This run uses the IHP SG13G2 PDK with a modified .lib file. The gates' delay, capacitance and power values were changed, so the results differ from those of the original IHP SG13G2. The other PDK files (.lef, .gds, wire RC) are unchanged.

### src/rtl/hsv_core_pkg.sv
`default_nettype none
// ============================================================================
// Module      : hsv_core_pkg
// Description : Shared types and constants for the hsv core pipeline.
// Revision    : 1.0 - initial release
// ============================================================================
package hsv_core_pkg;

    typedef logic [4:0]  reg_addr;
    typedef logic [31:0] word;
    typedef logic [31:0] reg_mask;

    // Execution-unit select, one bit per unit
    typedef logic [3:0] exec_select_t;
    localparam int unsigned EXEC_ALU         = 3;
    localparam int unsigned EXEC_BRANCH      = 2;
    localparam int unsigned EXEC_CTRL_STATUS = 1;
    localparam int unsigned EXEC_MEM         = 0;
    localparam exec_select_t SEL_ALU         = 4'b1000;
    localparam exec_select_t SEL_BRANCH      = 4'b0100;
    localparam exec_select_t SEL_CTRL_STATUS = 4'b0010;
    localparam exec_select_t SEL_MEM         = 4'b0001;

    typedef struct packed {
        word     pc;
        reg_addr rs1_addr;
        reg_addr rs2_addr;
        reg_addr rd_addr;
        word     rs1;
        word     rs2;
    } common_data_t;

    typedef struct packed {
        common_data_t common;
        logic [3:0]   op;
        logic         illegal;
    } alu_data_t;

    typedef struct packed {
        common_data_t common;
        logic [2:0]   cond;
    } branch_data_t;

    typedef struct packed {
        common_data_t common;
        logic [11:0]  csr_addr;
    } ctrl_status_data_t;

    typedef struct packed {
        common_data_t common;
        logic         store;
        logic [1:0]   size;
    } mem_data_t;

    typedef struct packed {
        alu_data_t         alu_data;
        branch_data_t      branch_data;
        ctrl_status_data_t ctrl_status_data;
        mem_data_t         mem_data;
    } exec_mem_data_t;

    typedef struct packed {
        common_data_t   common;
        exec_select_t   exec_select;
        exec_mem_data_t unit_data;
    } issue_data_t;

    // ======================== ISSUE STAGE ========================
    localparam int unsigned MAX_IN_FLIGHT = 8;

    typedef logic [$clog2(MAX_IN_FLIGHT):0] in_flight_t;

    typedef enum logic [0:0] {
        EMPTY = 1'b0,
        VALID = 1'b1
    } dispatch_state_t;

    function automatic logic is_one_hot(input exec_select_t sel);
        return (sel != '0) && ((sel & (sel - 4'd1)) == '0);
    endfunction

endpackage
`default_nettype wire

### src/rtl/hsv_core_issue_scoreboard.sv
`default_nettype none
// ============================================================================
// Module      : hsv_core_issue_scoreboard
// Description : Register busy mask with RAW/WAW hazard detection.
// Revision    : 1.0 - initial release
// ============================================================================
module hsv_core_issue_scoreboard
    import hsv_core_pkg::*;
(
    input  logic    clk_core,
    input  logic    rst_core,
    input  logic    flush,
    input  reg_addr rs1_addr,
    input  reg_addr rs2_addr,
    input  reg_addr rd_addr,
    input  logic    set_en,
    input  logic    clr_en,
    input  reg_addr clr_addr,
    output logic    hazard
);

    reg_mask r_busy;
    reg_mask w_set;
    reg_mask w_clr;

    always_comb begin
        w_set = '0;
        w_clr = '0;
        if (set_en && (rd_addr != '0)) begin
            w_set[rd_addr] = 1'b1;
        end
        if (clr_en && (clr_addr != '0)) begin
            w_clr[clr_addr] = 1'b1;
        end
    end

    // Set is applied after clear so a same-cycle collision leaves the bit busy
    always_ff @(posedge clk_core) begin
        if (rst_core || flush) begin
            r_busy <= '0;
        end else begin
            r_busy <= (r_busy & ~w_clr) | w_set;
        end
    end

    assign hazard = ((rs1_addr != '0) && r_busy[rs1_addr]) ||
                    ((rs2_addr != '0) && r_busy[rs2_addr]) ||
                    ((rd_addr  != '0) && r_busy[rd_addr]);

endmodule
`default_nettype wire

### src/rtl/hsv_core_issue_dispatch.sv
`default_nettype none
// ============================================================================
// Module      : hsv_core_issue_dispatch
// Description : Issue stage: hazard-gated accept, operand capture, unit routing.
// Revision    : 1.0 - initial release
// ============================================================================
module hsv_core_issue_dispatch
    import hsv_core_pkg::*;
#(
    parameter int unsigned MaxInFlight = MAX_IN_FLIGHT
) (
    input  logic           clk_core,
    input  logic           rst_core,
    input  logic           flush,
    input  logic           in_valid,
    output logic           in_ready,
    input  issue_data_t    in_data,
    output reg_addr        rs1_addr,
    output reg_addr        rs2_addr,
    input  word            rs1_data,
    input  word            rs2_data,
    output logic           alu_valid,
    input  logic           alu_ready,
    output logic           branch_valid,
    input  logic           branch_ready,
    output logic           ctrl_status_valid,
    input  logic           ctrl_status_ready,
    output logic           mem_valid,
    input  logic           mem_ready,
    output exec_mem_data_t out_data,
    output common_data_t   out_common,
    input  logic           commit_valid,
    input  logic           commit_writeback,
    input  reg_addr        commit_rd_addr
);

    localparam int unsigned CNT_W = $clog2(MaxInFlight) + 1;
    localparam logic [CNT_W-1:0] MAX_CNT = CNT_W'(MaxInFlight);

    dispatch_state_t  r_state;
    dispatch_state_t  w_state_next;
    logic [CNT_W-1:0] r_in_flight;
    exec_select_t     r_route;
    exec_mem_data_t   r_out_data;
    common_data_t     r_out_common;

    logic           w_hazard;
    logic           w_sel_ready;
    logic           w_handshake;
    logic           w_accept;
    logic           w_commit;
    logic           w_one_hot;
    exec_select_t   w_route;
    common_data_t   w_common;
    exec_mem_data_t w_data;

    assign rs1_addr = in_data.common.rs1_addr;
    assign rs2_addr = in_data.common.rs2_addr;

    // A commit with nothing in flight is spurious and must not touch any state
    assign w_commit = commit_valid && (r_in_flight != '0);

    hsv_core_issue_scoreboard u_scoreboard (
        .clk_core (clk_core),
        .rst_core (rst_core),
        .flush    (flush),
        .rs1_addr (in_data.common.rs1_addr),
        .rs2_addr (in_data.common.rs2_addr),
        .rd_addr  (in_data.common.rd_addr),
        .set_en   (w_accept),
        .clr_en   (w_commit && commit_writeback),
        .clr_addr (commit_rd_addr),
        .hazard   (w_hazard)
    );

    assign w_sel_ready = |(r_route & {alu_ready, branch_ready, ctrl_status_ready, mem_ready});
    assign w_handshake = (r_state == VALID) && w_sel_ready;
    assign in_ready    = !rst_core && !flush && !w_hazard && (r_in_flight < MAX_CNT) &&
                         ((r_state == EMPTY) || w_handshake);
    assign w_accept    = in_valid && in_ready;

    // Operand capture and routing; a malformed select goes to the ALU flagged illegal
    always_comb begin
        w_one_hot     = is_one_hot(in_data.exec_select);
        w_route       = w_one_hot ? in_data.exec_select : SEL_ALU;
        w_common      = in_data.common;
        w_common.rs1  = rs1_data;
        w_common.rs2  = rs2_data;
        w_data        = in_data.unit_data;
        w_data.alu_data.common         = w_common;
        w_data.branch_data.common      = w_common;
        w_data.ctrl_status_data.common = w_common;
        w_data.mem_data.common         = w_common;
        if (!w_one_hot) begin
            w_data.alu_data.illegal = 1'b1;
        end
    end

    always_comb begin
        w_state_next = r_state;
        case (r_state)
            EMPTY:   if (w_accept) w_state_next = VALID;
            VALID:   if (w_handshake && !w_accept) w_state_next = EMPTY;
            default: w_state_next = EMPTY;
        endcase
        if (flush) begin
            w_state_next = EMPTY;
        end
    end

    always_ff @(posedge clk_core) begin
        if (rst_core) begin
            r_state      <= EMPTY;
            r_in_flight  <= '0;
            r_route      <= '0;
            r_out_data   <= '0;
            r_out_common <= '0;
        end else begin
            r_state <= w_state_next;
            if (flush) begin
                r_in_flight <= '0;
            end else if (w_handshake && !w_commit && (r_in_flight != '1)) begin
                r_in_flight <= r_in_flight + 1'b1;
            end else if (w_commit && !w_handshake) begin
                r_in_flight <= r_in_flight - 1'b1;
            end
            if (w_accept) begin
                r_route      <= w_route;
                r_out_data   <= w_data;
                r_out_common <= w_common;
            end
        end
    end

    assign alu_valid         = (r_state == VALID) && r_route[EXEC_ALU];
    assign branch_valid      = (r_state == VALID) && r_route[EXEC_BRANCH];
    assign ctrl_status_valid = (r_state == VALID) && r_route[EXEC_CTRL_STATUS];
    assign mem_valid         = (r_state == VALID) && r_route[EXEC_MEM];
    assign out_data          = r_out_data;
    assign out_common        = r_out_common;

endmodule
`default_nettype wire

### config.mk
export PLATFORM = ihp-sg13g2
export DESIGN_NAME = hsv_core_issue_dispatch
export DESIGN_NICKNAME = d
export VERILOG_FILES = /design/src/rtl/hsv_core_pkg.sv /design/src/rtl/hsv_core_issue_scoreboard.sv /design/src/rtl/hsv_core_issue_dispatch.sv
export SDC_FILE = /design/constraint.sdc
export NUM_CORES = 1
export LEC_CHECK = 0
export BUFFER_PORTS_ARGS = -buffer_cell sg13g2_buf_4
export CAP_MARGIN = 20
export CELL_PAD_IN_SITES_DETAIL_PLACEMENT = 1
export CELL_PAD_IN_SITES_GLOBAL_PLACEMENT = 2
export CORE_AREA = 18 18 412 415
export CTS_CLUSTER_DIAMETER = 60
export CTS_CLUSTER_SIZE = 6
export DETAILED_ROUTE_END_ITERATION = 6
export DIE_AREA = 0 0 430 433
export HOLD_SLACK_MARGIN = 0.05
export LIB_FILES = /design/modified/sg13g2_stdcell_typ_1p20V_25C.lib
export PLACE_DENSITY = 0.61
export SLEW_MARGIN = 25
export SYNTH_ARGS = -nofsm -noshare
export SYNTH_HDL_FRONTEND = slang
export SYNTH_SLANG_ARGS = --single-unit
### constraint.sdc
create_clock -name clk_core -period 7.2 [get_ports clk_core]
set_input_delay 0.72 -clock clk_core [delete_from_list [all_inputs] [get_ports clk_core]]
set_output_delay 0.72 -clock clk_core [all_outputs]
set_load 0.02 [all_outputs]
### ihp-sg13g2_excerpts/config.mk
# From ihp-sg13g2/config.mk (excerpt)
# The design's config.mk overrides what is set with ?=.
export DONT_USE_CELLS += \
sg13g2_lgcp_1 \
sg13g2_sighold \
sg13g2_slgcp_1 \
sg13g2_dfrbp_2
export CORE_MARGIN ?= 17.5
export PLACE_DENSITY ?= 0.65
export MIN_ROUTING_LAYER    ?= Metal2
export MAX_ROUTING_LAYER    ?= Metal5
### ihp-sg13g2_excerpts/tech.lef
# From ihp-sg13g2/lef/sg13g2_tech.lef (excerpt)
LAYER Metal1
  TYPE ROUTING ;
  DIRECTION HORIZONTAL ;
  PITCH 0.42 ;
  WIDTH 0.16 ;
END Metal1
LAYER Metal2
  TYPE ROUTING ;
  DIRECTION VERTICAL ;
  PITCH 0.48 ;
  WIDTH 0.20 ;
END Metal2
LAYER Metal3
  TYPE ROUTING ;
  DIRECTION HORIZONTAL ;
  PITCH 0.42 ;
  WIDTH 0.20 ;
END Metal3
LAYER Metal4
  TYPE ROUTING ;
  DIRECTION VERTICAL ;
  PITCH 0.48 ;
  WIDTH 0.20 ;
END Metal4
LAYER Metal5
  TYPE ROUTING ;
  DIRECTION HORIZONTAL ;
  PITCH 0.42 ;
  WIDTH 0.20 ;
END Metal5
# From ihp-sg13g2/lef/sg13g2_stdcell.lef (excerpt)
SITE CoreSite
  CLASS CORE ;
  SIZE 0.48 BY 3.78 ;
END CoreSite
### ihp-sg13g2_excerpts/setRC.tcl
# From ihp-sg13g2/setRC.tcl (excerpt)
# kohm/um and pF/um, for estimates until the routed wires are extracted.
set_layer_rc -layer Metal2 -resistance 2.53519E-03 -capacitance 1.69121E-04
set_layer_rc -layer Metal3 -resistance 1.54329E-03 -capacitance 1.82832E-04
set_layer_rc -layer Metal4 -resistance 6.31424E-04 -capacitance 1.66454E-04
set_layer_rc -layer Metal5 -resistance 6.84051E-04 -capacitance 8.57431E-05
set_wire_rc -signal -resistance 2.07259E-03 -capacitance 1.73072E-04
set_wire_rc -clock -resistance 2.48603E-03 -capacitance 1.44812E-04
### ihp-sg13g2_excerpts/modified/cells.lib
/* Modified .lib (not the original IHP SG13G2 values) */
/* Excerpt of the modified library that the flow read. Cells: for some kinds of gate, the type with
   the most total area after synthesis of the first run. It also covers part of the worst setup path
   after synthesis of the first run. Some of that path's arcs have their delay table, with only the
   index points near the path's slews and loads. The other tables are samples, cut to their first
   index points. Everything else is left out. */
/* /design/modified/sg13g2_stdcell_typ_1p20V_25C.lib (modified) */
library (sg13g2_stdcell_typ_1p20V_25C) {
  delay_model : table_lookup;
  capacitive_load_unit (1,pf);
  leakage_power_unit : "1pW";
  time_unit : "1ns";
  voltage_unit : "1V";
  nom_voltage : 1.2;
  power_lut_template (POWER_7x7ds1) {
    variable_1 : input_transition_time;
    variable_2 : total_output_net_capacitance;
  }
  lu_table_template (TIMING_DELAY_7x7ds1) {
    variable_1 : input_net_transition;
    variable_2 : total_output_net_capacitance;
  }
  power_lut_template (passive_POWER_7x1ds1) {
    variable_1 : input_transition_time;
  }
  cell (sg13g2_a21o_1) {
    area : 12.7008;
    cell_leakage_power : 235.861;
    pin (X) {
      direction : "output";
      function : "((A1*A2)+B1)";
      timing () {
        related_pin : "A1";
        timing_sense : positive_unate;
        timing_type : combinational;
        cell_rise (TIMING_DELAY_7x7ds1) {
          index_1 ("0.0186, 0.0966, 0.174");
          index_2 ("0.001, 0.0234, 0.039");
          values ( \
            "0.114692, 0.215073, 0.277572", \
            "0.165633, 0.266192, 0.32866", \
            "0.201735, 0.303889, 0.366405" \
          );
        }
      }
    }
    pin (A1) {
      direction : "input";
      capacitance : 0.00369591;
    }
    pin (A2) {
      direction : "input";
      capacitance : 0.00381798;
    }
    pin (B1) {
      direction : "input";
      capacitance : 0.00357902;
    }
  }
  cell (sg13g2_and2_1) {
    area : 9.072;
    cell_leakage_power : 137.61;
    pin (X) {
      direction : "output";
      function : "(A*B)";
    }
    pin (A) {
      direction : "input";
      capacitance : 0.00322905;
    }
    pin (B) {
      direction : "input";
      capacitance : 0.00322087;
    }
  }
  cell (sg13g2_and4_1) {
    area : 14.5152;
    pin (X) {
      direction : "output";
      function : "(A*B*C*D)";
      timing () {
        related_pin : "D";
        timing_sense : positive_unate;
        timing_type : combinational;
        cell_rise (TIMING_DELAY_7x7ds1) {
          index_1 ("0.0186, 0.0966");
          index_2 ("0.001, 0.0234, 0.039");
          values ( \
            "0.234644, 0.373825, 0.450311", \
            "0.2816, 0.421425, 0.497697" \
          );
        }
      }
    }
    pin (A) {
      direction : "input";
      capacitance : 0.00300961;
    }
    pin (B) {
      direction : "input";
      capacitance : 0.00316965;
    }
    pin (C) {
      direction : "input";
      capacitance : 0.00316381;
    }
    pin (D) {
      direction : "input";
      capacitance : 0.00317392;
    }
  }
  cell (sg13g2_buf_1) {
    area : 7.2576;
    cell_leakage_power : 111.42;
    pin (X) {
      direction : "output";
      function : "A";
      timing () {
        related_pin : "A";
        timing_sense : positive_unate;
        timing_type : combinational;
        cell_rise (TIMING_DELAY_7x7ds1) {
          index_1 ("0.0186, 0.0966, 0.174");
          index_2 ("0.0234, 0.039, 0.0648");
          values ( \
            "0.141837, 0.195436, 0.283907", \
            "0.18355, 0.237236, 0.325569", \
            "0.210058, 0.263642, 0.352123" \
          );
        }
      }
      internal_power () {
        related_pin : "A";
        rise_power (POWER_7x7ds1) {
          index_1 ("0.0186, 0.0966");
          index_2 ("0.001, 0.0234, 0.039");
          values ( \
            "0.00600014, 0.00643064, 0.00641958", \
            "0.0057152, 0.00606807, 0.00614871" \
          );
        }
      }
    }
    pin (A) {
      direction : "input";
      capacitance : 0.00289714;
    }
  }
  cell (sg13g2_buf_8) {
    area : 23.5872;
    pin (X) {
      direction : "output";
      function : "A";
      timing () {
        related_pin : "A";
        timing_sense : positive_unate;
        timing_type : combinational;
        cell_rise (TIMING_DELAY_7x7ds1) {
          index_1 ("0.0186, 0.0966");
          index_2 ("0.001, 0.1872");
          values ( \
            "0.0687206, 0.158315", \
            "0.115225, 0.206265" \
          );
        }
      }
    }
    pin (A) {
      direction : "input";
      capacitance : 0.0109642;
    }
  }
  cell (sg13g2_dfrbpq_1) {
    area : 48.9888;
    cell_leakage_power : 617.724;
    pin (Q) {
      direction : "output";
      function : "IQ";
      timing () {
        related_pin : "CLK";
        timing_sense : non_unate;
        timing_type : rising_edge;
        cell_rise (TIMING_DELAY_7x7ds1) {
          index_1 ("0.0186, 0.0966, 0.174");
          index_2 ("0.001, 0.0234");
          values ( \
            "0.27042, 0.383292", \
            "0.335418, 0.449284", \
            "0.379825, 0.493482" \
          );
        }
      }
    }
    pin (CLK) {
      direction : "input";
      capacitance : 0.00332362;
      internal_power () {
        rise_power (passive_POWER_7x1ds1) {
          index_1 ("0.0186, 0.0966");
          values ( \
            "0.0100526, 0.00970106" \
          );
        }
      }
    }
    pin (D) {
      direction : "input";
      capacitance : 0.00170354;
    }
    pin (RESET_B) {
      direction : "input";
      capacitance : 0.00610399;
    }
    ff (IQ,IQN) {
      clear : "RESET_B'";
      clocked_on : "CLK";
      next_state : "D";
    }
  }
  cell (sg13g2_inv_1) {
    area : 5.4432;
    cell_leakage_power : 46.6224;
    pin (Y) {
      direction : "output";
      function : "!(A)";
      timing () {
        related_pin : "A";
        timing_sense : negative_unate;
        timing_type : combinational;
        cell_rise (TIMING_DELAY_7x7ds1) {
          index_1 ("0.0186, 0.0966, 0.174");
          index_2 ("0.001, 0.0234, 0.039");
          values ( \
            "0.0335205, 0.138382, 0.208863", \
            "0.0649284, 0.207628, 0.280917", \
            "0.0806187, 0.262479, 0.344316" \
          );
        }
      }
    }
    pin (A) {
      direction : "input";
      capacitance : 0.00387106;
    }
  }
  cell (sg13g2_mux2_1) {
    area : 18.144;
    cell_leakage_power : 332.558;
    pin (X) {
      direction : "output";
      function : "(!S*A0)+(S*A1)";
      timing () {
        related_pin : "A1";
        timing_sense : positive_unate;
        timing_type : combinational;
        cell_fall (TIMING_DELAY_7x7ds1) {
          index_1 ("0.0186, 0.0966");
          index_2 ("0.001, 0.0234");
          values ( \
            "0.125122, 0.221581", \
            "0.165991, 0.263724" \
          );
        }
      }
      internal_power () {
        related_pin : "S";
        rise_power (POWER_7x7ds1) {
          index_1 ("0.0186, 0.0966, 0.174");
          index_2 ("0.001, 0.0234, 0.039");
          values ( \
            "0.0135244, 0.0140915, 0.0141325", \
            "0.0133883, 0.0139266, 0.0140136", \
            "0.0133418, 0.0137746, 0.0138664" \
          );
        }
      }
    }
    pin (A0) {
      direction : "input";
      capacitance : 0.00408741;
    }
    pin (A1) {
      direction : "input";
      capacitance : 0.00424038;
    }
    pin (S) {
      direction : "input";
      capacitance : 0.00742396;
    }
  }
  cell (sg13g2_nand2_1) {
    area : 7.2576;
    cell_leakage_power : 64.9965;
    pin (Y) {
      direction : "output";
      function : "!(A*B)";
    }
    pin (A) {
      direction : "input";
      capacitance : 0.00349198;
    }
    pin (B) {
      direction : "input";
      capacitance : 0.00360353;
    }
  }
  cell (sg13g2_nand3b_1) {
    area : 12.7008;
    pin (Y) {
      direction : "output";
      function : "!(!A_N*B*C)";
      timing () {
        related_pin : "C";
        timing_sense : negative_unate;
        timing_type : combinational;
        cell_rise (TIMING_DELAY_7x7ds1) {
          index_1 ("0.0186, 0.0966");
          index_2 ("0.001, 0.0234, 0.039");
          values ( \
            "0.0415927, 0.12688, 0.18435", \
            "0.0820075, 0.184598, 0.243289" \
          );
        }
      }
    }
    pin (A_N) {
      direction : "input";
      capacitance : 0.0026893;
    }
    pin (B) {
      direction : "input";
      capacitance : 0.00359744;
    }
    pin (C) {
      direction : "input";
      capacitance : 0.00361771;
    }
  }
  cell (sg13g2_nor2b_1) {
    area : 9.072;
    cell_leakage_power : 138.073;
    pin (Y) {
      direction : "output";
      function : "!(A+!B_N)";
      timing () {
        related_pin : "A";
        timing_sense : negative_unate;
        timing_type : combinational;
        cell_rise (TIMING_DELAY_7x7ds1) {
          index_1 ("0.0186, 0.0966, 0.174");
          index_2 ("0.001, 0.0234, 0.039");
          values ( \
            "0.0441525, 0.21011, 0.32282", \
            "0.0728176, 0.2542, 0.367054", \
            "0.0882704, 0.296003, 0.410636" \
          );
        }
      }
    }
    pin (A) {
      direction : "input";
      capacitance : 0.00371282;
    }
    pin (B_N) {
      direction : "input";
      capacitance : 0.00287773;
    }
  }
  cell (sg13g2_o21ai_1) {
    area : 9.072;
    cell_leakage_power : 168.431;
    pin (Y) {
      direction : "output";
      function : "!((A1+A2)*B1)";
      timing () {
        related_pin : "A1";
        timing_sense : negative_unate;
        timing_type : combinational;
        cell_rise (TIMING_DELAY_7x7ds1) {
          index_1 ("0.0186, 0.0966");
          index_2 ("0.001, 0.0234, 0.039");
          values ( \
            "0.108283, 0.362276, 0.536194", \
            "0.154464, 0.414772, 0.589149" \
          );
        }
      }
    }
    pin (A1) {
      direction : "input";
      capacitance : 0.00360756;
    }
    pin (A2) {
      direction : "input";
      capacitance : 0.00357444;
    }
    pin (B1) {
      direction : "input";
      capacitance : 0.0034343;
    }
  }
  cell (sg13g2_or2_1) {
    area : 9.072;
    cell_leakage_power : 85.0223;
    pin (X) {
      direction : "output";
      function : "(A+B)";
      timing () {
        related_pin : "A";
        timing_sense : positive_unate;
        timing_type : combinational;
        cell_rise (TIMING_DELAY_7x7ds1) {
          index_1 ("0.0186, 0.0966, 0.174");
          index_2 ("0.001, 0.0234");
          values ( \
            "0.0941324, 0.204309", \
            "0.156196, 0.267247", \
            "0.19622, 0.308723" \
          );
        }
      }
    }
    pin (A) {
      direction : "input";
      capacitance : 0.00239469;
    }
    pin (B) {
      direction : "input";
      capacitance : 0.00222821;
    }
  }
  cell (sg13g2_tiehi) {
    area : 7.2576;
    cell_leakage_power : 42.9689;
    pin (L_HI) {
      direction : "output";
      function : "1";
    }
  }
  cell (sg13g2_xnor2_1) {
    area : 14.5152;
    cell_leakage_power : 223.982;
    pin (Y) {
      direction : "output";
      function : "!(A^B)";
      timing () {
        related_pin : "A";
        timing_sense : non_unate;
        timing_type : combinational;
        cell_rise (TIMING_DELAY_7x7ds1) {
          index_1 ("0.0186, 0.0966");
          index_2 ("0.001, 0.0234, 0.039");
          values ( \
            "0.0658193, 0.225562, 0.33438", \
            "0.0991447, 0.264485, 0.373744" \
          );
        }
      }
    }
    pin (A) {
      direction : "input";
      capacitance : 0.0062964;
    }
    pin (B) {
      direction : "input";
      capacitance : 0.00569891;
    }
  }
}
# results with the modified .lib
# Word level (Yosys, flattened, before mapping)
# Index checks and enable logic that the tools add are counted.
dict set report totals {
  regBits 175
  out_inout_bits 593
}
dict set report classes {
  n_mux 19
  eq_ne 1
  n_bitwise 6
  n_reduce_logical 44
  addsub 3
  order_cmp 7
}
# operator count
set ops {}
lappend ops {{32-bit 2-to-1 mux} 2}
lappend ops {{32-bit bitwise AND} 1}
lappend ops {{32-bit inverter} 1}
lappend ops {{32-bit bitwise OR} 1}
lappend ops {{1-bit logical AND} 24}
lappend ops {{5-bit by 6-bit < comparator with 1-bit output, second input constant} 4}
lappend ops {{5-bit nonzero test} 4}
lappend ops {{1-bit binary-select mux with 5-bit select} 3}
lappend ops {{4-bit 2-to-1 mux} 3}
lappend ops {{1-bit demux with 5-bit select} 2}
lappend ops {{5-bit by 1-bit greater-or-equal comparator with 1-bit output, second input constant} 2}
lappend ops {{4-bit bitwise AND} 2}
lappend ops {{1-bit 2-to-1 mux} 8}
lappend ops {{4-bit nonzero test} 2}
lappend ops {{4-bit by 1-bit subtractor with 4-bit output, second input constant} 2}
lappend ops {{1-bit zero test} 6}
lappend ops {{4-bit by 1-bit adder with 4-bit output, second input constant} 1}
lappend ops {{4-bit zero test} 1}
lappend ops {{1-bit logical OR} 4}
lappend ops {{4-bit < comparator, second input constant} 1}
lappend ops {{4-bit inequality test, second input constant} 1}
lappend ops {{4-bit OR reduction} 1}
lappend ops {{1-bit one-hot mux with 2 select lines} 1}
lappend ops {{2-bit nonzero test} 1}
lappend ops {{other kinds (2)} 2}

# Longest topological paths before layout
# Gate-level depths: netlist of the first run.
dict set report depth {
  word_depth 14
  ltp_mapped 12
  mapped_depth_nobuf 6
}

# Cells and area by module
# A second synthesis of the first run with hierarchy kept.
dict set report hier_totals {
  hier_cells 1384
  area_unflattened_um2 19137.9
}
# module area_per_inst_um2 n_inst cells_each seq_area_each_um2
set by_module_without_submodules {}
lappend by_module_without_submodules {hsv_core_issue_dispatch 14758.3 1 1119 7005.4}
lappend by_module_without_submodules {hsv_core_issue_scoreboard 4379.6 1 265 1518.7}

# Least setup slack after synthesis of the first run
# Ideal clock, no wire load.
dict set report synth_path {
  path_kind {input-to-reg}
  startpoint {input port in_data[543] (netlist name)}
  endpoint {register r_out_common, in the netlist out_common[0]}
  setup_time_ns 0.217
  stages 10
  slack_ns 4.210
  arrival_ns 2.772
  t_required_ns 6.983
  cell_sequence {buf_1 -> mux4_1 -> mux2_1 -> nand3b_1 -> and4_1 -> and4_1 -> buf_4 -> buf_16 -> buf_8 -> mux2_1}
}
dict set report synth_between {
  elab_chain_len 10
  elab_cells_between_ends 11
  cone_classes {2 x mux; 9 x reduce/logical}
}
# item line_no
set synth_rtl {}
lappend synth_rtl {{from (decl)} hsv_core_issue_dispatch.sv:17} ;# input issue_data_t in_data,
lappend synth_rtl {{1-bit binary-select mux with 5-bit select} hsv_core_issue_scoreboard.sv:47} ;# ((rs2_addr != '0) && r_busy[rs2_addr]) ||
lappend synth_rtl {{1-bit 2-to-1 mux (not written as such)} hsv_core_issue_scoreboard.sv:47}
lappend synth_rtl {{1-bit logical AND *} hsv_core_issue_scoreboard.sv:47}
lappend synth_rtl {{1-bit logical OR *} hsv_core_issue_scoreboard.sv:46} ;# assign hazard = ((rs1_addr != '0) && r_busy[rs1_addr]) ||
lappend synth_rtl {{1-bit logical OR *} hsv_core_issue_scoreboard.sv:47}
lappend synth_rtl {{1-bit zero test *} hsv_core_issue_dispatch.sv:78} ;# assign in_ready = !rst_core && !flush && !w_hazard && (r_in_flight < MAX_CNT) &&
lappend synth_rtl {{1-bit logical AND * (3 in a row)} hsv_core_issue_dispatch.sv:78}
lappend synth_rtl {{1-bit logical AND *} hsv_core_issue_dispatch.sv:80} ;# assign w_accept = in_valid && in_ready;
lappend synth_rtl {{to (signal assigned)} hsv_core_issue_dispatch.sv:130} ;# r_out_common <= w_common;
lappend synth_rtl {{to (decl)} hsv_core_issue_dispatch.sv:45} ;# common_data_t r_out_common;
# Every way passes the cells marked *; elsewhere a longest branch is shown, timed or not. The select of a mux whose other input is x is not followed.
# A chain may end at the register's enable or synchronous reset.

# Worst setup path after layout of the first run
dict set report layout_path {
  startpoint {input port in_data[546] (netlist name)}
  endpoint {register r_out_common, in the netlist out_common[32]}
}
dict set report layout_between {
  elab_chain_len 10
  elab_cells_between_ends 11
  cone_classes {2 x mux; 9 x reduce/logical}
}
# item line_no
set layout_rtl {}
lappend layout_rtl {{1-bit binary-select mux with 5-bit select} hsv_core_issue_scoreboard.sv:46}
lappend layout_rtl {{1-bit 2-to-1 mux (not written as such)} hsv_core_issue_scoreboard.sv:46}
lappend layout_rtl {{1-bit logical AND *} hsv_core_issue_scoreboard.sv:46}
lappend layout_rtl {{1-bit logical OR *} hsv_core_issue_scoreboard.sv:46}
lappend layout_rtl {{1-bit logical OR *} hsv_core_issue_scoreboard.sv:47}
lappend layout_rtl {{1-bit zero test *} hsv_core_issue_dispatch.sv:78}
lappend layout_rtl {{1-bit logical AND * (3 in a row)} hsv_core_issue_dispatch.sv:78}
lappend layout_rtl {{1-bit logical AND *} hsv_core_issue_dispatch.sv:80}
# Marked as above.

# Use of the excerpt's cells after synthesis of the first run
# cell count total_area_um2
set synth_cell_usage {}
lappend synth_cell_usage {dfrbpq_1 174 8524.1}
lappend synth_cell_usage {buf_1 507 3679.6}
lappend synth_cell_usage {mux2_1 151 2739.7}
lappend synth_cell_usage {nor2b_1 279 2531.1}
lappend synth_cell_usage {a21o_1 29 368.3}
lappend synth_cell_usage {nand2_1 44 319.3}
lappend synth_cell_usage {buf_8 9 212.3}
lappend synth_cell_usage {o21ai_1 23 208.7}
lappend synth_cell_usage {and2_1 12 108.9}
lappend synth_cell_usage {nand3b_1 8 101.6}
lappend synth_cell_usage {inv_1 11 59.9}
lappend synth_cell_usage {and4_1 4 58.1}
lappend synth_cell_usage {or2_1 3 27.2}
lappend synth_cell_usage {xnor2_1 1 14.5}
lappend synth_cell_usage {tiehi 1 7.3}
lappend synth_cell_usage {{other types (17)} 156 2155.4}
lappend synth_cell_usage {total 1412 21115.8}

# Worst setup path after synthesis of the first run, arc by arc
# Ideal clock, no wire load.
dict set report synth_launch {
  path_kind {input-to-reg}
  input_arrival_ns 0.7200
}
# cell arc edges in_slew_ns fanout load_cap_pF cell_delay_ns out_arrival_ns
set synth_arcs {}
lappend synth_arcs {buf_1 A->X rise->rise 0.0000 6 0.0465 0.2113 0.9313}
lappend synth_arcs {mux4_1 S0->X rise->fall 0.2423 1 0.0042 0.3708 1.3022}
lappend synth_arcs {mux2_1 A1->X fall->fall 0.0621 1 0.0035 0.1586 1.4608}
lappend synth_arcs {nand3b_1 C->Y fall->rise 0.0484 2 0.0067 0.0805 1.5413}
lappend synth_arcs {and4_1 B->X rise->rise 0.0704 2 0.0070 0.2848 1.8261}
lappend synth_arcs {and4_1 D->X rise->rise 0.0915 1 0.0049 0.3031 2.1292}
lappend synth_arcs {buf_4 A->X rise->rise 0.0862 7 0.0503 0.1818 2.3110}
lappend synth_arcs {buf_16 A->X rise->rise 0.0831 9 0.1003 0.1316 2.4427}
lappend synth_arcs {buf_8 A->X rise->rise 0.0505 10 0.0749 0.1236 2.5662}
lappend synth_arcs {mux2_1 S->X rise->fall 0.0630 1 0.0017 0.2060 2.7722}
dict set report synth_capture {
  arrival_ns 2.7722
  t_required_ns 6.9825
  slack_ns 4.2103
}

# results with the modified .lib
==> results of run 1 <==
-- power groups by stage --
stage / Clock (mW) / Combinational [mW] / Sequential, mW
detailed placement: 0 / 0.438 / 1.27
global placement: 0 / 0.437 / 1.27
finish: 1.57 / 0.433 / 1.26
CTS: 1.60 / 0.439 / 1.26
global route: 1.64 / 0.461 / 1.27
floorplan: 0 / 0.241 / 1.26
-- worst paths after layout --
| check | endpoint | from | slack, ns |
|---|---|---|---|
| setup reg to reg | out_common[32] | r_route[0] | 3.41 |
| hold / removal | r_in_flight[3] | commit_valid | 0.60 |
| setup / recovery | out_common[32] | in_data[546] | 2.95 |
| hold reg to reg | u_scoreboard.r_busy[7] | u_scoreboard.r_busy[7] | 0.60 |
-- cell families after synthesis --
group                  Yosys count
buffers and inverters          547
flip-flops                     174
AND/OR/NAND/NOR                432
multiplexers                   172
XOR/XNOR                         2
other                            1
AO/OA/AOI/OAI                   84
-- sequential cells by signal (all words and copies together) (netlist names) --
| register | flops |
|---|---|
| r_in_flight | 4 |
| u_scoreboard.r_busy | 31 |
| out_data | 23 |
| out_common | 111 |
| r_state | 1 |
| r_route | 4 |
-- placed cells by master, fill, tap and decap left out --
cell type and count:
xor2_1 1, or4_1 1, mux2_1 151, a221oi_1 4, and3_1 3, o21ai_1 23, nand3_1 14, buf_4 745
or3_1 1, xnor2_1 1, buf_2 15, inv_1 11, and4_1 4, buf_16 49, nor3_1 11, and2_1 12
a21o_1 29, nand3b_1 8, nor2_1 31, nor2b_1 279, nand2_1 44, nand4_1 6, or2_1 3, a22oi_1 4
nor4_1 8, dfrbpq_1 174, a21oi_1 24, buf_1 95, tiehi 174, nand2b_1 7, mux4_1 21
-- cell type report --
class / count / area, µm² / area share (%)
Sequential cell: 174 / 8520 / 26.6
Clock buffer: 63 / 2350 / 7.33
Tie cell: 174 / 1260 / 3.94
Timing Repair Buffer: 841 / 11500 / 35.9
Multi-Input combinational cell: 690 / 8340 / 26.0
Inverter: 11 / 59.9 / 0.187
-- cells in the mapped netlist (all sizes together) (12+ instances only) --
cell type / count
mux2: 151
dfrbpq: 174
a21o: 29
nand3: 14
nand2: 44
buf: 536
nor2: 31
a21oi: 24
o21ai: 23
mux4: 21
nor2b: 279
and2: 12
-- through the flow --
stage / cells / instance area, µm² / setup slack (ns) / hold WS [ns]
floorplan: 1585 / 22400 / 4.21 / 0.540
global placement: 1890 / 29700 / 2.39 / 0.592
detailed placement: 1890 / 29700 / 2.36 / 0.601
CTS: 1953 / 32100 / 2.88 / 0.551
global route: 1953 / 32100 / 2.66 / 0.574
finish: 1953 / 32100 / 2.95 / 0.596
-- layer usage --
| layer | vias up | routed length, µm | track usage, % |
|---|---|---|---|
| Metal1 | 5212 | - | - |
| Metal2 | 4650 | 36900 | 11.4 |
| Metal3 | 54 | 50900 | 12.3 |
| Metal4 | 20 | 230 | 0.00222 |
| Metal5 | - | 126 | 0 |
==> results.cfg, run 1 <==
[power]
power_leakage_nw = 5960
p_seq_share_pct = 38.6
internal-power_mw = 2.54
finalPower_mw = 3.26
p_sw_share_pct = 22.0
power_frac_clock_pct = 48.1
power_switching_mw = 0.716
power_frac_comb_pct = 13.3
peakVddDrop_mv = 1.52
power.density_mw_per_mm2 = 102

[critical_path]
startpoint_type = input pin
r2r_cells = 9
cp_num_buf_inv = 5
cp_max_fo = 8
critPathKind = input pin to register
slowest_stage = and4_1
critical-path-top-delay-family = buffers and inverters
cp_common_cell = buf_1
required_ns = 7.42
cp_cell_sequence = buf_4 > buf_1 > mux2_1 > a22oi_1 > o21ai_1 > a221oi_1 > and4_1 > buf_2 > buf_1 > buf_1 > mux2_1
cp-end-kind = register
critical_path_arrival_ns = 4.47
slowest_delay_ns = 0.73
crit_cells = 11

[place]
place.port_buffers = 745
routabilityCongestion = 0.618
hpwl_um = 77300

[cts]
cts_root_buf = buf_16
cts_hold_buf = 0
numCtsBuffers = 49
clockBufferDepth = 3
postCtsSetupBuffers = 0
cts_tree = done
path_clk_slew_ns = 0.03
cts_sinks = 174
clk_latency_ns = 0.43
cts.htree.levels = 5
cts_resized = 0

[min_path]
hold_depth = 2
hold_path_class = input pin to register

[synthesis]
synth_cells = 1412
syn_area_mm2 = 0.0211
synth-seq-cells = 174
yosys-top-cells-area = dfrbpq_1 40%, buf_1 17%, mux2_1 13%
synth_comb_area_leader = buffers and inverters
ys_types = 32
avgSynthCellArea_um2 = 15.0
synth_xor_area_share_pct = 0.137
synth_compound_area_share_pct = 4.24
synth.area.mux_share_pct = 16.8
synthSimpleGateAreaFrac_pct = 18.4
yosysTopAreaCell = dfrbpq_1
yosys_warnings = 1
ys.flop_type = dfrbpq_1
synth_top_area_share_pct = 40.4
synth_seq_area_share_pct = 40.4

[drt]
drt-wirelength-per-cell_um = 45.1
ant_nets = 0
vias = 9936
drcViolationCount = 0
via_per_inst = 5.09
first_pass_iters = 4
drt_iter0_markers = 395
drt_wl_total_um = 88100

[layout]
final_util_pct = 20.7
synthToLayoutAreaGrowth_pct = 51.8
antenna_cells = 0
nNetsFinal = 2602
fill_cells = 11400
drive_above_1_share_pct = 41.4

[timing]
tightest_slew_ns = 0.791
fin_crit_sh_pct = 59.0
rsz0062_at_grt = false
drv_fanout = 1
fin_tns_setup_ns = 0
setup_viol = 0
drv_slew = 0
slew_headroom_pct = 68.5
finalHoldViolCount = 0
fin_crit_ns = 4.25
clock_skew_ns = 0.0196
clock.fmax_mhz = 235

[floorplan]
tapCellCount = 0
core_area_mm2 = 0.155
io_pins = 1254
die-area_mm2 = 0.186
die_h_um = 433
die_w_um = 430
rows = 104
start_util_pct = 13.6

[global_route]
grtUsageTotal_pct = 5.96
grt_pass1_vias = 11300
antenna_found_initial = 9
overflow = 0
grt_pass1_wl_um = 116000
grt_max_degree = 17

[flow_run]
cap_violations = 0

[outcome]
violations = fanout limit
outcome = finished with violations
(Power assumes the default switching activity.)
==> inputs of run 2 (changes only) <==
--- a/config.mk
+++ b/config.mk
@@ -9,11 +9,11 @@
 export CAP_MARGIN = 20
 export CELL_PAD_IN_SITES_DETAIL_PLACEMENT = 1
 export CELL_PAD_IN_SITES_GLOBAL_PLACEMENT = 2
-export CORE_AREA = 18 18 412 415
+export CORE_AREA = 18 18 409 412
 export CTS_CLUSTER_DIAMETER = 60
 export CTS_CLUSTER_SIZE = 6
 export DETAILED_ROUTE_END_ITERATION = 6
-export DIE_AREA = 0 0 430 433
+export DIE_AREA = 0 0 427 430
 export HOLD_SLACK_MARGIN = 0.05
 export LIB_FILES = /design/modified/sg13g2_stdcell_typ_1p20V_25C.lib
 export PLACE_DENSITY = 0.61
==> constraint.sdc (replaced) <==
create_clock -name clk_core -period 4.5 [get_ports clk_core]
set_input_delay 0.45 -clock clk_core [delete_from_list [all_inputs] [get_ports clk_core]]
set_output_delay 0.45 -clock clk_core [all_outputs]
set_load 0.02 [all_outputs]
# results with the modified .lib
==> run 2 against run 1 <==
  * The flow still finishes with violations (fanout limit)
  * Hold slack got worse by 0.28 ns
  * Power rose by 60%
  * Combinational power rose by 60%
  * Critical path type is now register to register
  * First-iteration DRC count rose by 5.3%
==> results.cfg, run 2 (same netlist as run 1, synthesis figures left out) <==
[timing]
rsz0062_at_grt = false
fin_tns_setup_ns = 0
tightest_slew_ns = 0.756
fin_crit_sh_pct = 79.7
clock.fmax_mhz = 279
clock_skew_ns = 0.0154
drv_slew = 0
fin_crit_ns = 3.59
finalHoldViolCount = 0
slew_headroom_pct = 69.9
drv_fanout = 1
setup_viol = 0

[outcome]
outcome = finished with violations
violations = fanout limit

[critical_path]
required_ns = 4.71
critical-path-top-delay-family = simple AND/OR/NAND/NOR gates
slowest_stage = and4_1
slowest_delay_ns = 0.71
cp_max_fo = 8
startpoint_type = register
critPathKind = register to register
ff2ff_setup_slack_ns = 0.91
critical_path_arrival_ns = 3.80
cp-end-kind = register
cp_num_buf_inv = 3
cp_cell_sequence = a22oi_1 > nand3_1 > nand4_1 > a221oi_1 > and4_1 > buf_4 > buf_8 > buf_1 > mux2_1

[drt]
drt-wirelength-per-cell_um = 45.0
first_pass_iters = 4
drt_wl_total_um = 88000
vias = 9910
via_per_inst = 5.07
drt_iter0_markers = 416
drcViolationCount = 0
ant_nets = 0

[layout]
largest_reg_flops = 111
antenna_cells = 0
nNetsFinal = 2605
synthToLayoutAreaGrowth_pct = 52.2
final_cell_mix = 748 x buf_4, 279 x nor2b_1, 174 x dfrbpq_1, 174 x tiehi, 151 x mux2_1
final_common_cell = buf_4
fill_cells = 11200
drive_above_1_share_pct = 41.9

[floorplan]
tapCellCount = 0
rows = 103
die-area_mm2 = 0.184
core_area_mm2 = 0.152
io_pins = 1254
die_w_um = 427
die_h_um = 430
start_util_pct = 13.9

[global_route]
grtUsageTotal_pct = 6.03
grt_pass1_wl_um = 116000
antenna_found_initial = 2
grt_max_degree = 17
grt_pass1_vias = 11000
overflow = 0

[place]
place.port_buffers = 745
hpwl_um = 76900
routabilityCongestion = 0.625

[cts]
clk_latency_ns = 0.43
cts_hold_buf = 0
path_clk_slew_ns = 0.04
postCtsSetupBuffers = 0
cts_sinks = 174
cts.htree.levels = 5
cts_root_buf = buf_16
clockBufferDepth = 3
cts_tree = done
cts_resized = 0
numCtsBuffers = 49

[power]
finalPower_mw = 5.22
peakVddDrop_mv = 5.44
power_leakage_nw = 5840
power.density_mw_per_mm2 = 162

[min_path]
hold_path_class = input pin to register

[flow_run]
cap_violations = 0
## run 2: changes by cell type in the layout (fill, tap and decap cells not counted), sizes merged
cell,before,now
buf,904,907
## run 2: final cells by class
class | count | area [µm²] | area share [%]
flip-flops and latches | 174 | 8520 | 26.5
tie cells | 174 | 1260 | 3.93
multi-input cells | 690 | 8340 | 26.0
repair buffers | 844 | 11600 | 36.1
clock buffers | 63 | 2350 | 7.31
inverters | 11 | 59.9 | 0.186
## run 2: layer usage
metal	wire length, µm	vias to the layer above	GRT usage (%)
Metal5	28	-	0
Metal4	840	4	0.0479
Metal3	49500	97	12.0
Metal2	37700	4577	11.9
Metal1	-	5232	-
## run 2: where the power goes
part           internal [mW]  switching [mW]  total, mW
Sequential              1.95          0.0604       2.01
Clock                   1.72           0.782       2.51
Combinational          0.384           0.309      0.693
Total                   4.06            1.15       5.22
## run 2: stage by stage
step | hold slack, ns | util (%) | setup WS (ns) | area [µm²] | std cells
global placement | 0.588 | 19.6 | 0.479 | 29800 | 1893
detailed placement | 0.589 | 19.6 | 0.461 | 29800 | 1893
global route | 0.301 | 21.1 | 0.599 | 32100 | 1956
CTS | 0.287 | 21.1 | 0.805 | 32100 | 1956
floorplan | 0.540 | - | 1.78 | 22400 | 1585
finish | 0.320 | 21.1 | 0.912 | 32100 | 1956
## run 2: path summary, 6_finish.rpt
path                                          endpoint  depth (start not counted)              startpoint
worst max-delay path                    out_common[29]                          9              r_route[1]
worst max register to register          out_common[29]                          9              r_route[1]
worst min-delay path                    r_in_flight[3]                          2            commit_valid
worst min register to register  u_scoreboard.r_busy[6]                          2  u_scoreboard.r_busy[6]
==> inputs of run 3 (changes only) <==
--- a/config.mk
+++ b/config.mk
@@ -5,18 +5,19 @@
 export SDC_FILE = /design/constraint.sdc
 export NUM_CORES = 1
 export LEC_CHECK = 0
+export ABC_AREA = 1
 export BUFFER_PORTS_ARGS = -buffer_cell sg13g2_buf_4
 export CAP_MARGIN = 20
 export CELL_PAD_IN_SITES_DETAIL_PLACEMENT = 1
 export CELL_PAD_IN_SITES_GLOBAL_PLACEMENT = 2
-export CORE_AREA = 18 18 409 412
+export CORE_AREA = 18 18 405 408
 export CTS_CLUSTER_DIAMETER = 60
 export CTS_CLUSTER_SIZE = 6
 export DETAILED_ROUTE_END_ITERATION = 6
-export DIE_AREA = 0 0 427 430
+export DIE_AREA = 0 0 423 426
 export HOLD_SLACK_MARGIN = 0.05
 export LIB_FILES = /design/modified/sg13g2_stdcell_typ_1p20V_25C.lib
-export PLACE_DENSITY = 0.61
+export PLACE_DENSITY = 0.66
 export SLEW_MARGIN = 25
 export SYNTH_ARGS = -nofsm -noshare
 export SYNTH_HDL_FRONTEND = slang
==> constraint.sdc (replaced) <==
create_clock -name clk_core -period 3.14 [get_ports clk_core]
set_input_delay 0.314 -clock clk_core [delete_from_list [all_inputs] [get_ports clk_core]]
set_output_delay 0.314 -clock clk_core [all_outputs]
set_load 0.02 [all_outputs]
# results with the modified .lib
==> run 3 against run 2 <==
  * The run still ends with fanout limit unresolved
  * Power increased by 47%
  * Largest cell class unchanged
  * Register-to-register slack got worse by 0.57 ns
  * Critical endpoint is now out_common[103]
  * Hold slack got worse by 0.15 ns
  * Final cell count rose by 13%
  * Clock power rose by 43%
==> results.cfg, run 3 <==
[min_path]
min_to = out_common[47]
hold_path_class = input pin to register
hold_start = rs1_data[15]
hold_depth = 3

[drt]
drt-wirelength-per-cell_um = 44.1
drt_iter0_markers = 640
drt_wl_total_um = 97300
wl_metal3_um = 51400
first_pass_iters = 6
wl_metal2_um = 44800
ant_nets = 0
via_per_inst = 5.07
vias = 11200
wl_metal4_um = 874
drcViolationCount = 0

[timing]
rsz0062_at_grt = false
fin_crit_ns = 2.80
fin_crit_sh_pct = 89.1
drv_slew = 0
slew_headroom_pct = 71.2
clock.fmax_mhz = 357
holdWs_ns = 0.166
fin_tns_setup_ns = 0
fin_ws_ns = 0.342
drv_fanout = 1
tightest_slew_ns = 0.722
finalHoldViolCount = 0
clock_skew_ns = 0.0278
setup_viol = 0

[critical_path]
r2r_cells = 14
reg2reg_from = r_route[0]
crit_cells = 14
timing.rr.end = out_common[103]
cp_num_buf_inv = 7
cp_max_fo = 8
critical-path-top-delay-family = buffers and inverters
cp-end-kind = register
startpoint_type = register
required_ns = 3.33
slowest_stage = dfrbpq_1
cp_cell_sequence = inv_1 > o21ai_1 > buf_2 > nor3_1 > inv_1 > nand3_1 > nor2_1 > nand3_1 > buf_4 > inv_8 > buf_8 > buf_1 > nor2_1 > nor3_2
critPathLaunch = r_route[0]
slowest_delay_ns = 0.33
critical_path_arrival_ns = 2.99
critPathKind = register to register
ff2ff_setup_slack_ns = 0.34

[cts]
cts_root_buf = buf_16
clk_latency_ns = 0.45
numCtsBuffers = 49
clockBufferDepth = 3
path_clk_slew_ns = 0.03
cts_sinks = 174
cts_tree = done
cts.htree.levels = 5

[synthesis]
synth-seq-cells = 174
yosysMostFrequentCell = buf_1
syn_area_mm2 = 0.0212
synth_top_area_share_pct = 40.3
yosysTopAreaCell = dfrbpq_1
synth_cells = 1595
yosys-top-cells-count = 481 x buf_1, 326 x nor2_1, 174 x dfrbpq_1, 111 x nor3_2, 105 x nand2_1
yosys_warnings = 1
ys.flop_type = dfrbpq_1
yosys-top-cells-area = dfrbpq_1 40%, buf_1 17%, nor2_1 11%
avgSynthCellArea_um2 = 13.3
synth_seq_area_share_pct = 40.3
ys_types = 29

[power]
peakVddDrop_mv = 6.27
power_leakage_nw = 5630
power.density_mw_per_mm2 = 234
finalPower_mw = 7.67

[layout]
antenna_cells = 0
synthToLayoutAreaGrowth_pct = 54.9
largest_reg_flops = 111
final_common_cell = buf_4
fill_cells = 11100
nNetsFinal = 2854
fin_area_mm2 = 0.0328
drive_above_1_share_pct = 45.0
final_cell_mix = 757 x buf_4, 326 x nor2_1, 174 x dfrbpq_1, 174 x tiehi, 111 x nor3_2

[global_route]
grt_pass1_wl_um = 127000
overflow = 0
grt_max_degree = 17
grt_pass1_vias = 12000
grtUsageTotal_pct = 6.78
antenna_found_initial = 13

[floorplan]
io_pins = 1254
start_util_pct = 14.2
tapCellCount = 0
rows = 102
die-area_mm2 = 0.180
core_area_mm2 = 0.149
die_w_um = 423
die_h_um = 426

[place]
place.port_buffers = 745
postPlaceCellArea_mm2 = 0.0297
pre_cts_ws_ns = 0.0636
routabilityCongestion = 0.571
hpwl_um = 85400

[flow_run]
cap_violations = 0

[outcome]
outcome = finished with violations
violations = fanout limit
## run 3: how the worst max path moves through the flow
stage | end | slack [ns]
6_report | out_common[103] | 0.34
5_1_grt | out_common[66] | 0.002
4_1_cts | out_common[51] | 0.12
3_5_place_dp | out_common[103] | 0.06
3_3_place_gp | out_common[39] | 0.13
2_1_floorplan | out_common[0] | 0.84
## run 3: per-layer routing
layer	global-route usage, %	part of all wire, %	up-vias
Metal5	0	0.23	-
Metal4	0	0.90	30
Metal3	12.9	53	103
Metal2	14.2	46	5293
Metal1	-	-	5764
## run 3: cells by family after synthesis
logic type,count (synthesis),synth area share (%)
buf+inv,578,23.1
xor+xnor,3,0.206
other cells,1,0.0343
flops,174,40.3
simple gates,786,34.1
compound gates,53,2.29
## run 3: timing repair
| action | in CTS | in global routing |
|---|---|---|
| hold buffers | 1 | 37 |
| resized for setup | 0 | 1 |
| endpoints found under the setup margin | 0 | 48 |
| setup buffers | 0 | 4 |
| endpoints found under the hold margin | 1 | 37 |
## run 3: worst reg2reg max path, stage by stage (launching register included)
cell and delay (ns):
dfrbpq_1 0.33, inv_1 0.12, o21ai_1 0.18, buf_2 0.16
nor3_1 0.06, inv_1 0.18, nand3_1 0.21, nor2_1 0.17
nand3_1 0.21, buf_4 0.19, inv_8 0.13, buf_8 0.16
buf_1 0.24, nor2_1 0.12, nor3_2 0.11
## run 3: stage by stage
step / std cells / util [%]
2_1_floorplan: 1768 / -
3_3_place_gp: 2100 / 20.0
3_5_place_dp: 2100 / 20.0
4_1_cts: 2164 / 21.5
5_1_grt: 2205 / 22.0
6_report: 2205 / 22.0
## run 3: final cells by class
type                       instances  area, µm²  area share [%]
inverter                          51        337            1.03
sequential                       174       8520            26.0
timing repair buffer             901      12500            38.3
multi-input combinational        842       7740            23.6
clock buffer                      63       2350            7.17
tie                              174       1260            3.86
## run 3: report_power, final
group / internal, mW / switching [mW] / total (mW)
Sequential: 2.82 / 0.135 / 2.96
Clock: 2.47 / 1.10 / 3.58
Combinational: 0.551 / 0.583 / 1.13
